`config.mk`:
```
export PLATFORM = asap7
export DESIGN_NAME = alu_result_streamer_flat
export DESIGN_NICKNAME = d
export VERILOG_FILES = /design/src/rtl/alu_result_streamer_if.sv /design/src/rtl/alu_result_streamer.sv /design/src/flat_wrapper.sv
export SDC_FILE = /design/constraint.sdc
export NUM_CORES = 1
export LEC_CHECK = 0
export ABC_AREA = 1
export BUFFER_PORTS_ARGS = -buffer_cell BUFx2_ASAP7_75t_R
export CAP_MARGIN = 20
export CELL_PAD_IN_SITES_DETAIL_PLACEMENT = 0
export CELL_PAD_IN_SITES_GLOBAL_PLACEMENT = 2
export CORE_ASPECT_RATIO = 0.9
export CORE_UTILIZATION = 23
export CORNER = TC
export CTS_CLUSTER_DIAMETER = 25
export DETAILED_ROUTE_END_ITERATION = 6
export GPL_TIMING_DRIVEN = 0
export MAX_ROUTING_LAYER = M5
export PLACE_DENSITY = 0.54
export SLEW_MARGIN = 20
export SYNTH_ARGS = -nofsm -noshare
export SYNTH_HDL_FRONTEND = slang
export SYNTH_SLANG_ARGS = --single-unit
```
`constraint.sdc`:
```
# times in ps, capacitances in fF
create_clock -name clk -period 662 [get_ports clk]
set_clock_uncertainty 10 [all_clocks]
set_input_delay 99.3 -clock clk [delete_from_list [all_inputs] [get_ports clk]]
set_output_delay 99.3 -clock clk [all_outputs]
set_load 3 [all_outputs]
```
`src/rtl/alu_result_streamer_if.sv`:
```
// Byte-stream bus between the ALU result streamer and its capture/sink side.
// The master modport is the streamer; the slave modport is the ALU/sink environment.
interface alu_result_streamer_if #(
    parameter int P_WIDTH = 16
);
    logic               start;
    logic [P_WIDTH-1:0] result;
    logic [4:0]         status;
    logic [7:0]         stream_byte;
    logic               valid;
    logic               ready;
    logic               busy;
    logic               done;

    modport master (
        input  start, result, status, ready,
        output stream_byte, valid, busy, done
    );

    modport slave (
        output start, result, status, ready,
        input  stream_byte, valid, busy, done
    );
endinterface

```
`src/rtl/alu_result_streamer.sv`:
```
// Snapshots a CR16 ALU result and status flags, then streams them as a framed,
// checksummed byte sequence (header, result MSB first, status, XOR checksum).
module alu_result_streamer #(
    parameter int         P_WIDTH  = 16,
    parameter logic [7:0] P_HEADER = 8'hA5
) (
    input logic                   clk,
    input logic                   rst_n,
    alu_result_streamer_if.master bus
);
    // P_WIDTH is expected to be a non-zero multiple of 8.
    localparam int               N        = P_WIDTH / 8;
    localparam int               IDX_W    = (N > 1) ? $clog2(N) : 1;
    localparam logic [IDX_W-1:0] LAST_IDX = IDX_W'(N - 1);

    typedef enum logic [2:0] {
        IDLE,
        HEADER,
        DATA,
        STATUS,
        CHECKSUM
    } state_t;

    state_t             state, state_next;
    logic [P_WIDTH-1:0] result_q, result_next;
    logic [4:0]         status_q, status_next;
    logic [IDX_W-1:0]   index, index_next;
    logic [7:0]         checksum, checksum_next;
    logic [7:0]         byte_q, byte_next;
    logic               valid_q, valid_next;
    logic               busy_q, busy_next;
    logic               done_q, done_next;
    logic               transfer;
    logic [7:0]         status_byte;

    function automatic logic [7:0] result_byte(input logic [P_WIDTH-1:0] r,
                                               input logic [IDX_W-1:0]   i);
        logic [P_WIDTH-1:0] shifted;
        shifted = r >> {i, 3'b000};
        return shifted[7:0];
    endfunction

    assign transfer    = valid_q && bus.ready;
    assign status_byte = {3'b000, status_q};

    // Every output is computed one cycle ahead here and registered below, so
    // valid never depends combinationally on ready.
    always_comb begin
        state_next    = state;
        result_next   = result_q;
        status_next   = status_q;
        index_next    = index;
        checksum_next = checksum;
        byte_next     = byte_q;
        valid_next    = valid_q;
        busy_next     = busy_q;
        done_next     = 1'b0;

        unique case (state)
            IDLE: begin
                if (bus.start) begin
                    result_next   = bus.result;
                    status_next   = bus.status;
                    checksum_next = P_HEADER;
                    byte_next     = P_HEADER;
                    valid_next    = 1'b1;
                    busy_next     = 1'b1;
                    state_next    = HEADER;
                end
            end
            HEADER: begin
                if (transfer) begin
                    index_next = LAST_IDX;
                    byte_next  = result_byte(result_q, LAST_IDX);
                    state_next = DATA;
                end
            end
            DATA: begin
                if (transfer) begin
                    checksum_next = checksum ^ byte_q;
                    if (index == '0) begin
                        byte_next  = status_byte;
                        state_next = STATUS;
                    end else begin
                        index_next = index - 1'b1;
                        byte_next  = result_byte(result_q, index - 1'b1);
                    end
                end
            end
            STATUS: begin
                if (transfer) begin
                    checksum_next = checksum ^ status_byte;
                    byte_next     = checksum ^ status_byte;
                    state_next    = CHECKSUM;
                end
            end
            CHECKSUM: begin
                if (transfer) begin
                    valid_next = 1'b0;
                    busy_next  = 1'b0;
                    done_next  = 1'b1;
                    state_next = IDLE;
                end
            end
            default: state_next = IDLE;
        endcase
    end

    always_ff @(posedge clk or negedge rst_n) begin
        if (!rst_n) begin
            state    <= IDLE;
            result_q <= '0;
            status_q <= '0;
            index    <= '0;
            checksum <= '0;
            byte_q   <= '0;
            valid_q  <= 1'b0;
            busy_q   <= 1'b0;
            done_q   <= 1'b0;
        end else begin
            state    <= state_next;
            result_q <= result_next;
            status_q <= status_next;
            index    <= index_next;
            checksum <= checksum_next;
            byte_q   <= byte_next;
            valid_q  <= valid_next;
            busy_q   <= busy_next;
            done_q   <= done_next;
        end
    end

    assign bus.stream_byte = byte_q;
    assign bus.valid       = valid_q;
    assign bus.busy        = busy_q;
    assign bus.done        = done_q;
endmodule

```
`src/flat_wrapper.sv`:
```
// flat-port wrapper written by rule: the top's interface ports become plain ports
module alu_result_streamer_flat 
#(
    parameter int         P_WIDTH  = 16,
    parameter logic [7:0] P_HEADER = 8'hA5
)
  (clk, rst_n, bus_start, bus_result, bus_status, bus_ready, bus_stream_byte, bus_valid, bus_busy, bus_done);
  alu_result_streamer_if #(.P_WIDTH(P_WIDTH)) bus_i ();
  input logic clk;
  input logic rst_n;
  input wire logic [$bits(bus_i.start)-1:0] bus_start;
  input wire logic [$bits(bus_i.result)-1:0] bus_result;
  input wire logic [$bits(bus_i.status)-1:0] bus_status;
  input wire logic [$bits(bus_i.ready)-1:0] bus_ready;
  output wire logic [$bits(bus_i.stream_byte)-1:0] bus_stream_byte;
  output wire logic [$bits(bus_i.valid)-1:0] bus_valid;
  output wire logic [$bits(bus_i.busy)-1:0] bus_busy;
  output wire logic [$bits(bus_i.done)-1:0] bus_done;
  assign bus_i.start = bus_start;
  assign bus_i.result = bus_result;
  assign bus_i.status = bus_status;
  assign bus_i.ready = bus_ready;
  assign bus_stream_byte = bus_i.stream_byte;
  assign bus_valid = bus_i.valid;
  assign bus_busy = bus_i.busy;
  assign bus_done = bus_i.done;
  alu_result_streamer #(.P_WIDTH(P_WIDTH), .P_HEADER(P_HEADER)) u_core (.clk(clk), .rst_n(rst_n), .bus(bus_i));
endmodule
```
==> qor.txt, run 1 <==
complex-gate fraction of the synthesized area -> 0.195
TritonCTS clock tree -> built
outcome -> finished clean
Unique masters post-synth -> 32
Num CTS Buffers -> 5
Clock transition at path regs -> 27 ps
CTS Buffer Depth -> 2
highest ir drop seen on vdd -> 1550 uV
FF+latch count, synth -> 43
Synth Area per Inst -> 0.143 um^2
Hold EP -> u_core.result_q[9]
DR vias/cell -> 5.55
Top-Level Pins -> 36
hold crit path type -> in2reg
clk root buf -> BUFx4
row count -> 45
Setup crit start kind -> flop
final hold violation count -> 0
top cells by area, synth -> DFFASRHQNx1 42%, NAND2x1 7.2%, NOR2x1 7.0%
Post-Synthesis Cells -> 273
RR Endpoint -> u_core.bus.stream_byte[5]
Die ar. -> 226 um^2
fillcell total -> 828
WS Path Type -> reg2out
crit path capture type -> output port
share of cells above drive strength 1 -> 0.255
number of max-cap violations -> 0
residual DRC count -> 0
post-synthesis xor/xnor area fraction -> 0.0534
Worst EP arrival -> 202 ps
most common cell in the netlist -> DFFASRHQNx1
CP peak stage delay -> 75 ps
1st-pass router iterations -> 2
CTS H-tree depth -> 2
GR Overflow Total -> 0
commonest cells in the netlist -> 43 x DFFASRHQNx1, 32 x NAND2x1, 31 x INVx1, 31 x NOR2x1, 26 x AO21x1
utilization after layout -> 0.281
Sink Count -> 43
reg2reg path depth -> 7
Slew HR -> 0.381
leak pwr -> 29.0 nW
maximum clock frequency -> 3220 MHz
antenna cells -> 0
Synth area leader -> DFFASRHQNx1
top_reg_cell synth -> DFFASRHQNx1
crit path cell chain -> INVx1 -> BUFx2 -> BUFx2
fin crit period -> 311 ps
initial core utilization -> 0.235
Routed Antenna Nets -> 0
routed wire length -> 876 um
adder-cell share of the synthesized area -> 0
vias post-DR -> 2482
PwrDens -> 11100 nW/um^2
Area growth syn-to-layout -> 19.7%
most used cell, CP -> BUFx2
Post-CTS Resized -> 0
fin. max-slew vios -> 0
worst hold start -> bus_result[9]
reg2reg start -> u_core.state[2]
vias in the first global route -> 2405
Min-Delay Path Depth -> 2
wire length per cell -> 1.96 um
Worst-Margin Slew -> 198 ps
worst reg2reg setup slack -> 376 ps
nets -> 381
first-pass GRT wire length -> 1.34 mm
Final period util -> 0.470
largest family of logic cells by synthesized area -> simple AND/OR/NAND/NOR gates
Final setup viols -> 0
Yosys warning count -> 1
post-route cell area -> 46.7 um^2
RSZ-0062 raised after global routing -> no
Total GRT Usage -> 0.0645
Synth top area share -> 0.418
Setup TNS Final -> 0 ps
Final HPWL DP -> 655 um
cell area after synthesis -> 39.0 um^2
die height -> 14.4 um
Required @ worst endpoint -> 553 ps
asr flop ratio synth -> 1.00
hold_ws -> 46.2 ps
Cell Area, Placed -> 46.0 um^2
Die X -> 15.7 um
largest net degree at the start of global routing -> 44
CTS hold repair buffers -> 0
Worst-Skew Late Latency -> 59 ps
post-synthesis simple-gate area fraction -> 0.253
number of port buffers -> 34
crit-path max FO -> 3
RD Place Congestion -> 0.547
slowest CP cell -> DFFASRHQNx1
post-CTS setup buffer count -> 0
Seq/Total Area, Yosys -> 0.418
CORE AREA -> 166 um^2
Iteration-0 DRC Markers -> 44
[layout make-up]
cell class | instances | area [um^2] | area share
clock inverter | 2 | 0.146 | 0.00312
sequential | 43 | 16.3 | 0.349
timing repair buffer | 34 | 2.48 | 0.0531
clock buffer | 6 | 0.583 | 0.0125
buffer | 13 | 1.37 | 0.0294
tie | 43 | 1.88 | 0.0403
tap | 90 | 2.62 | 0.0562
inverter | 36 | 1.74 | 0.0372
multi-input combinational | 180 | 19.6 | 0.419
[sequential cells by signal, indices dropped and copies added, names as in the netlist]
register and flops:
u_core.result_q 16, u_core.bus.stream_byte 8, u_core.checksum 8, u_core.status_q 5, u_core.state 3, u_core.bus.done 1
u_core.bus.valid 1, u_core.index 1
[through the flow]
stage,setup WS [ps],total power [mW],instances
after global placement,361,0.483,439
after floorplan,394,0.435,315
final,351,0.520,447
after CTS,349,0.527,447
after detailed placement,361,0.483,439
after global routing,343,0.545,447
[worst max-delay path, delay by kind of cell, from the launching register on]
| kind | cells | cell delay, ps |
|---|---|---|
| buffers and inverters | 3 | 67 |
| DFF | 1 | 75 |
[layout by cell type, fill, tap and decap left out, types with 8 or more instances in the layout]
cell type	instances
DFFASRHQNx1	43
TIEHIx1	43
AOI21x1	10
NAND2x1	32
AND3x1	13
OAI21x1	16
INVx1	31
AO21x1	26
XNOR2x2	8
NOR2x1	31
BUFx2	41
[routing by layer]
metal	up-vias	wire length, um	track usage
M1	998	-	-
M4	30	28	0.0128
M7	-	0	-
M2	1380	406	0.120
M5	0	26	0.0176
M6	0	0	-
M3	74	415	0.0929
[worst max path at each step]
stage                          start  slack, ps               to
floorplan                  bus_ready        394  u_core.state[0]
global placement           bus_ready        361  u_core.state[0]
detailed placement         bus_ready        361  u_core.state[0]
CTS                 u_core.bus.valid        349        bus_valid
global route        u_core.bus.valid        343        bus_valid
finish              u_core.bus.valid        351        bus_valid
[power by group]
| group | switching (mW) | total, mW | internal [mW] |
|---|---|---|---|
| Sequential | 0.0307 | 0.158 | 0.128 |
| Combinational | 0.183 | 0.318 | 0.135 |
| Clock | 0.0268 | 0.0433 | 0.0165 |
[cells by family (layout without fill, tap and decap cells)]
| logic type | Yosys count | count (layout) |
|---|---|---|
| AO/OA/AOI/OAI | 69 | 69 |
| other | 1 | 43 |
| XOR/XNOR | 13 | 13 |
| buffers and inverters | 49 | 91 |
| AND/OR/NAND/NOR | 98 | 98 |
| flip-flops | 43 | 43 |
Note: power is estimated with default switching activity, not from simulation.
==> run 2, diff against run 1 <==
--- a/config.mk
+++ b/config.mk
@@ -17,7 +17,7 @@
 export DETAILED_ROUTE_END_ITERATION = 6
 export GPL_TIMING_DRIVEN = 0
 export MAX_ROUTING_LAYER = M5
-export PLACE_DENSITY = 0.54
+export PLACE_DENSITY = 0.56
 export SLEW_MARGIN = 20
 export SYNTH_ARGS = -nofsm -noshare
 export SYNTH_HDL_FRONTEND = slang
==> constraint.sdc (replaced) <==
# times in ps, capacitances in fF
create_clock -name clk -period 250 [get_ports clk]
set_clock_uncertainty 10 [all_clocks]
set_input_delay 37.5 -clock clk [delete_from_list [all_inputs] [get_ports clk]]
set_output_delay 37.5 -clock clk [all_outputs]
set_load 3 [all_outputs]
==> run 2 against run 1 <==
  * The run now ends with setup timing unresolved
  * Critical path depth is 5 higher
  * Sequential share of layout area down 3.7 points
  * Final cell count rose by 12%
  * Combinational power grew to 3.0 times the previous value
  * Power grew to 2.9 times the previous value
  * Critical path type is now reg2reg
  * Clock-buffer cell count up 1
  * Core utilization up 3.3 points
  * First-iteration DRC count increased by 16%
==> qor.txt, run 2 (synthesis results as in run 1) <==
DR vias/cell -> 5.62
routed wire length -> 919 um
CORE AREA -> 166 um^2
Required @ worst endpoint -> 281 ps
Final HPWL DP -> 652 um
Iteration-0 DRC Markers -> 51
maximum clock frequency -> 3930 MHz
crit path capture type -> flop
RR Endpoint -> u_core.checksum[5]
Final WS setup -> -4.72 ps
Clock transition at path regs -> 27 ps
Routed Antenna Nets -> 0
nets -> 434
number of port buffers -> 34
reg2reg start -> u_core.state[2]
CTS Buffer Depth -> 2
slowest CP cell -> DFFASRHQNx1
most frequent cells in the layout -> 70 x BUFx2, 43 x DFFASRHQNx1, 43 x TIEHIx1, 30 x INVx1, 29 x NAND2x1
CTS H-tree depth -> 2
Sink Count -> 43
PwrDens -> 29200 nW/um^2
fin. max-slew vios -> 0
post-route cell area -> 52.2 um^2
crit path cell chain -> BUFx6f -> NAND2x2 -> NOR2x2 -> BUFx6f -> AND2x4 -> NOR2x2 -> NAND2x2 -> AOI21x1
leak pwr -> 35.8 nW
leading cell type in the layout, fill and taps excluded -> BUFx2
Num CTS Buffers -> 5
GR Overflow Total -> 0
utilization after layout -> 0.315
Cell Area, Placed -> 46.0 um^2
vias post-DR -> 2809
Area growth syn-to-layout -> 33.9%
antenna cells -> 0
row count -> 45
number of flip-flops in the largest register -> 16
Biggest register -> u_core.result_q
TritonCTS clock tree -> built
die height -> 14.4 um
Slew HR -> 0.375
Final setup viols -> 16
share of cells above drive strength 1 -> 0.390
RSZ-0062 raised after global routing -> yes
Die X -> 15.7 um
Final period util -> 1.02
WS Path Type -> reg2reg
wire length per cell -> 1.84 um
Setup TNS Final -> -35.7 ps
Worst-Skew Late Latency -> 59 ps
first-pass GRT wire length -> 1.41 mm
final hold violation count -> 0
hold crit path type -> in2async
Setup crit start kind -> flop
highest ir drop seen on vdd -> 4570 uV
Die ar. -> 226 um^2
number of max-cap violations -> 0
largest net degree at the start of global routing -> 44
initial core utilization -> 0.235
crit-path max FO -> 4
clk root buf -> BUFx4
residual DRC count -> 0
worst reg2reg setup slack -> -5 ps
1st-pass router iterations -> 4
Top-Level Pins -> 36
failing checks -> setup timing
Total GRT Usage -> 0.0671
RD Place Congestion -> 0.549
Worst-Margin Slew -> 200 ps
reg2reg path depth -> 8
CP peak stage delay -> 63 ps
fin crit period -> 255 ps
Setup WS pre-CTS -> -36.6 ps
outcome -> finished with violations
Worst EP arrival -> 286 ps
vias in the first global route -> 2664
-- run 2: how the worst max path moves through the flow --
stage	from	end	slack [ps]	cells after the start
floorplan	u_core.state[0]	u_core.checksum[7]	-5	8
global placement	u_core.state[2]	u_core.bus.stream_byte[5]	-36	7
detailed placement	u_core.state[2]	u_core.bus.stream_byte[5]	-37	7
CTS	u_core.state[2]	u_core.checksum[7]	-5	8
global route	u_core.state[2]	u_core.checksum[5]	-12	8
finish	u_core.state[2]	u_core.checksum[5]	-5	8
-- run 2: power breakdown --
part | switching, mW | internal (mW)
logic | 0.524 | 0.442
registers | 0.0895 | 0.338
clock network | 0.0708 | 0.0589
-- run 2: area by class of cell --
class,instances,area [um^2]
tap,90,2.62
clock buffer,7,0.787
inverter,36,1.76
multi-input combinational,180,20.5
buffer,12,1.40
timing repair buffer,88,6.93
clock inverter,1,0.0875
fill,829,114
sequential,43,16.3
tie,43,1.88
-- run 2: worst max-delay path: cells and delay by family, from the launching register on --
| kind | cells | cell delay, ps |
|---|---|---|
| AND/OR/NAND/NOR | 5 | 99 |
| flip-flops | 1 | 63 |
| buffers and inverters | 2 | 48 |
| AO/OA/AOI/OAI | 1 | 15 |
-- run 2: repair_timing --
action / 4_1_cts / 5_1_grt
resized for setup: 11 / 18
setup endpoints to repair: 40 / 40
pin swaps: 12 / 6
endpoints found under the hold margin: 22 / 1
gates cloned: 1 / 0
hold buffers: 32 / 1
setup buffers: 13 / 7
-- run 2: stage by stage --
step	cells	hold WS [ps]	total power, mW
after global placement	439	52.0	1.28
after floorplan	315	6.34	1.15
final	500	3.64	1.52
after CTS	492	0.111	1.47
after detailed placement	439	52.2	1.28
after global routing	500	0.659	1.59
-- run 2: metal layers --
layer | up-vias | share of wire | global-route usage | wire [um]
M1 | 1104 | - | - | -
M2 | 1581 | 0.43 | 0.120 | 398
M3 | 97 | 0.49 | 0.101 | 450
M4 | 27 | 0.050 | 0.0158 | 46
M5 | 0 | 0.025 | 0.0153 | 23
M6 | 0 | 0 | - | 0
M7 | - | 0 | - | 0
==> run 3, diff against run 2 <==
==> constraint.sdc (replaced) <==
# times in ps, capacitances in fF
create_clock -name clk -period 250 [get_ports clk]
set_clock_uncertainty 10 [all_clocks]
set_input_delay 25 -clock clk [delete_from_list [all_inputs] [get_ports clk]]
set_output_delay 25 -clock clk [all_outputs]
set_load 3 [all_outputs]
==> run 3 against run 2 <==
  * The run still ends with setup timing unresolved
  * Sequential share of layout area is 0.31 points lower
  * Clock power hardly changed
  * Worst setup slack improved by 0.39 ps
  * Die area unchanged
  * First-iteration DRC count is 14% lower
  * Flip-flop and latch count did not move
  * Highest routed layer unchanged
  * Critical path depth unchanged
  * Largest cell class unchanged
  * Combinational power grew 0.5%
  * Global-route usage barely moved
  * Register-to-register slack about the same
==> qor.txt, run 3 (synthesis results as in run 1) <==
Die X -> 15.7 um
wire length per cell -> 1.82 um
Setup WS pre-CTS -> -36.6 ps
CP peak stage delay -> 63 ps
failing checks -> setup timing
Area growth syn-to-layout -> 35.2%
Worst-Skew Late Latency -> 59 ps
crit path capture type -> flop
fillcell total -> 835
Seq pwr share -> 0.280
Clock transition at path regs -> 27 ps
final hold violation count -> 0
Required @ worst endpoint -> 281 ps
Routed Antenna Nets -> 0
share of cells above drive strength 1 -> 0.400
Setup crit start kind -> flop
CTS Buffer Depth -> 2
Biggest register -> u_core.result_q
number of flip-flops in the largest register -> 16
utilization after layout -> 0.318
Top-Level Pins -> 36
Sw Pwr -> 0.685 mW
worst reg2reg setup slack -> -4 ps
highest ir drop seen on vdd -> 4570 uV
Sink Count -> 43
Final WS setup -> -4.33 ps
clk root buf -> BUFx4
residual DRC count -> 0
Total GRT Usage -> 0.0673
number of port buffers -> 34
leak pwr -> 36.4 nW
row count -> 45
reg2reg start -> u_core.state[2]
number of max-cap violations -> 0
most frequent cells in the layout -> 76 x BUFx2, 43 x DFFASRHQNx1, 43 x TIEHIx1, 30 x INVx1, 29 x NAND2x1
Final HPWL DP -> 652 um
fin crit period -> 254 ps
leading cell type in the layout, fill and taps excluded -> BUFx2
Final period util -> 1.02
1st-pass router iterations -> 4
PwrDens -> 29000 nW/um^2
Num CTS Buffers -> 5
Setup TNS Final -> -30.7 ps
CORE AREA -> 166 um^2
slowest CP cell -> DFFASRHQNx1
Die ar. -> 226 um^2
TritonCTS clock tree -> built
Cell Count, Final, Fillers Out -> 507
antenna cells -> 0
initial core utilization -> 0.235
Placed Instances -> 439
crit-path max FO -> 4
first-pass GRT wire length -> 1.41 mm
Final setup viols -> 13
crit path cell chain -> BUFx6f -> NAND2x2 -> NOR2x2 -> BUFx6f -> AND2x4 -> NOR2x2 -> NAND2x2 -> AOI21x1
CTS H-tree depth -> 2
die height -> 14.4 um
worst hold start -> bus_result[10]
fin. max-slew vios -> 0
vias in the first global route -> 2696
vias post-DR -> 2831
switch share -> 0.448
WS Path Type -> reg2reg
outcome -> finished with violations
nets -> 441
hold crit path type -> in2reg
Worst Setup SP -> u_core.state[2]
RSZ-0062 raised after global routing -> yes
clock power share -> 0.085
RD Place Congestion -> 0.549
Slew HR -> 0.363
Worst-Margin Slew -> 204 ps
maximum clock frequency -> 3930 MHz
Worst EP arrival -> 285 ps
largest net degree at the start of global routing -> 44
combinational power share -> 0.636
Iteration-0 DRC Markers -> 44
internal power -> 0.843 mW
GR Overflow Total -> 0
DR vias/cell -> 5.58
routed wire length -> 923 um
==> run 3: changes by cell type in the layout (fill, tap and decap cells not counted), sizes merged <==
cell,change
BUF,+7
==> run 3: area by class of cell <==
cell class	count	area, um^2	share of cell area
well taps	90	2.62	0.0497
inverters	36	1.76	0.0334
clock inverters	1	0.0875	0.00166
plain buffers	13	1.47	0.0279
tie cells	43	1.88	0.0356
flip-flops and latches	43	16.3	0.309
clock buffers	7	0.787	0.0149
repair buffers	94	7.38	0.140
multi-input cells	180	20.5	0.388
==> run 3: routing by layer <==
metal | GRT usage | wire, um
M7 | - | 0
M6 | - | 0
M5 | 0.0153 | 23
M4 | 0.0158 | 43
M3 | 0.102 | 452
M2 | 0.120 | 404
==> run 3: timing repair <==
action                                  CTS  global route
gates resized for setup                  11            18
pin swaps                                12             6
setup buffers                            13             8
hold buffers                             37             1
endpoints found under the hold margin    63             1
gates cloned                              1             0
endpoints found under the setup margin   39            41
==> run 3: worst paths after layout <==
path | end | cells past startpoint
max | u_core.checksum[5] | 8
min reg2reg | u_core.checksum[5] | 1
min | u_core.result_q[10] | 4
min in group asynchronous | u_core.bus.stream_byte[1] | 2
max reg2reg | u_core.checksum[5] | 8
max in group asynchronous | u_core.state[2] | 2
==> run 3: power groups by stage <==
stage,Sequential (mW),Combinational (mW),Clock [mW]
after floorplan,0.414,0.738,0
final,0.427,0.971,0.130
after CTS,0.424,0.918,0.135
after global placement,0.430,0.849,0
after global routing,0.435,1.02,0.141
after detailed placement,0.430,0.851,0
==> run 3: critical path: cells and delay by family, from the launching register on <==
kind,cells,cell delay (ps)
compound gates,1,15
buf+inv,2,48
simple gates,5,99
flops,1,63
==> run 3: metrics by stage <==
stage	total power [mW]	hold WS [ps]	cell area [um^2]
2_1_floorplan	1.15	-6.16	40.9
3_3_place_gp	1.28	39.5	46.0
3_5_place_dp	1.28	39.7	46.0
4_1_cts	1.48	1.03	51.1
5_1_grt	1.60	-0.0191	52.8
6_report	1.53	4.30	52.8
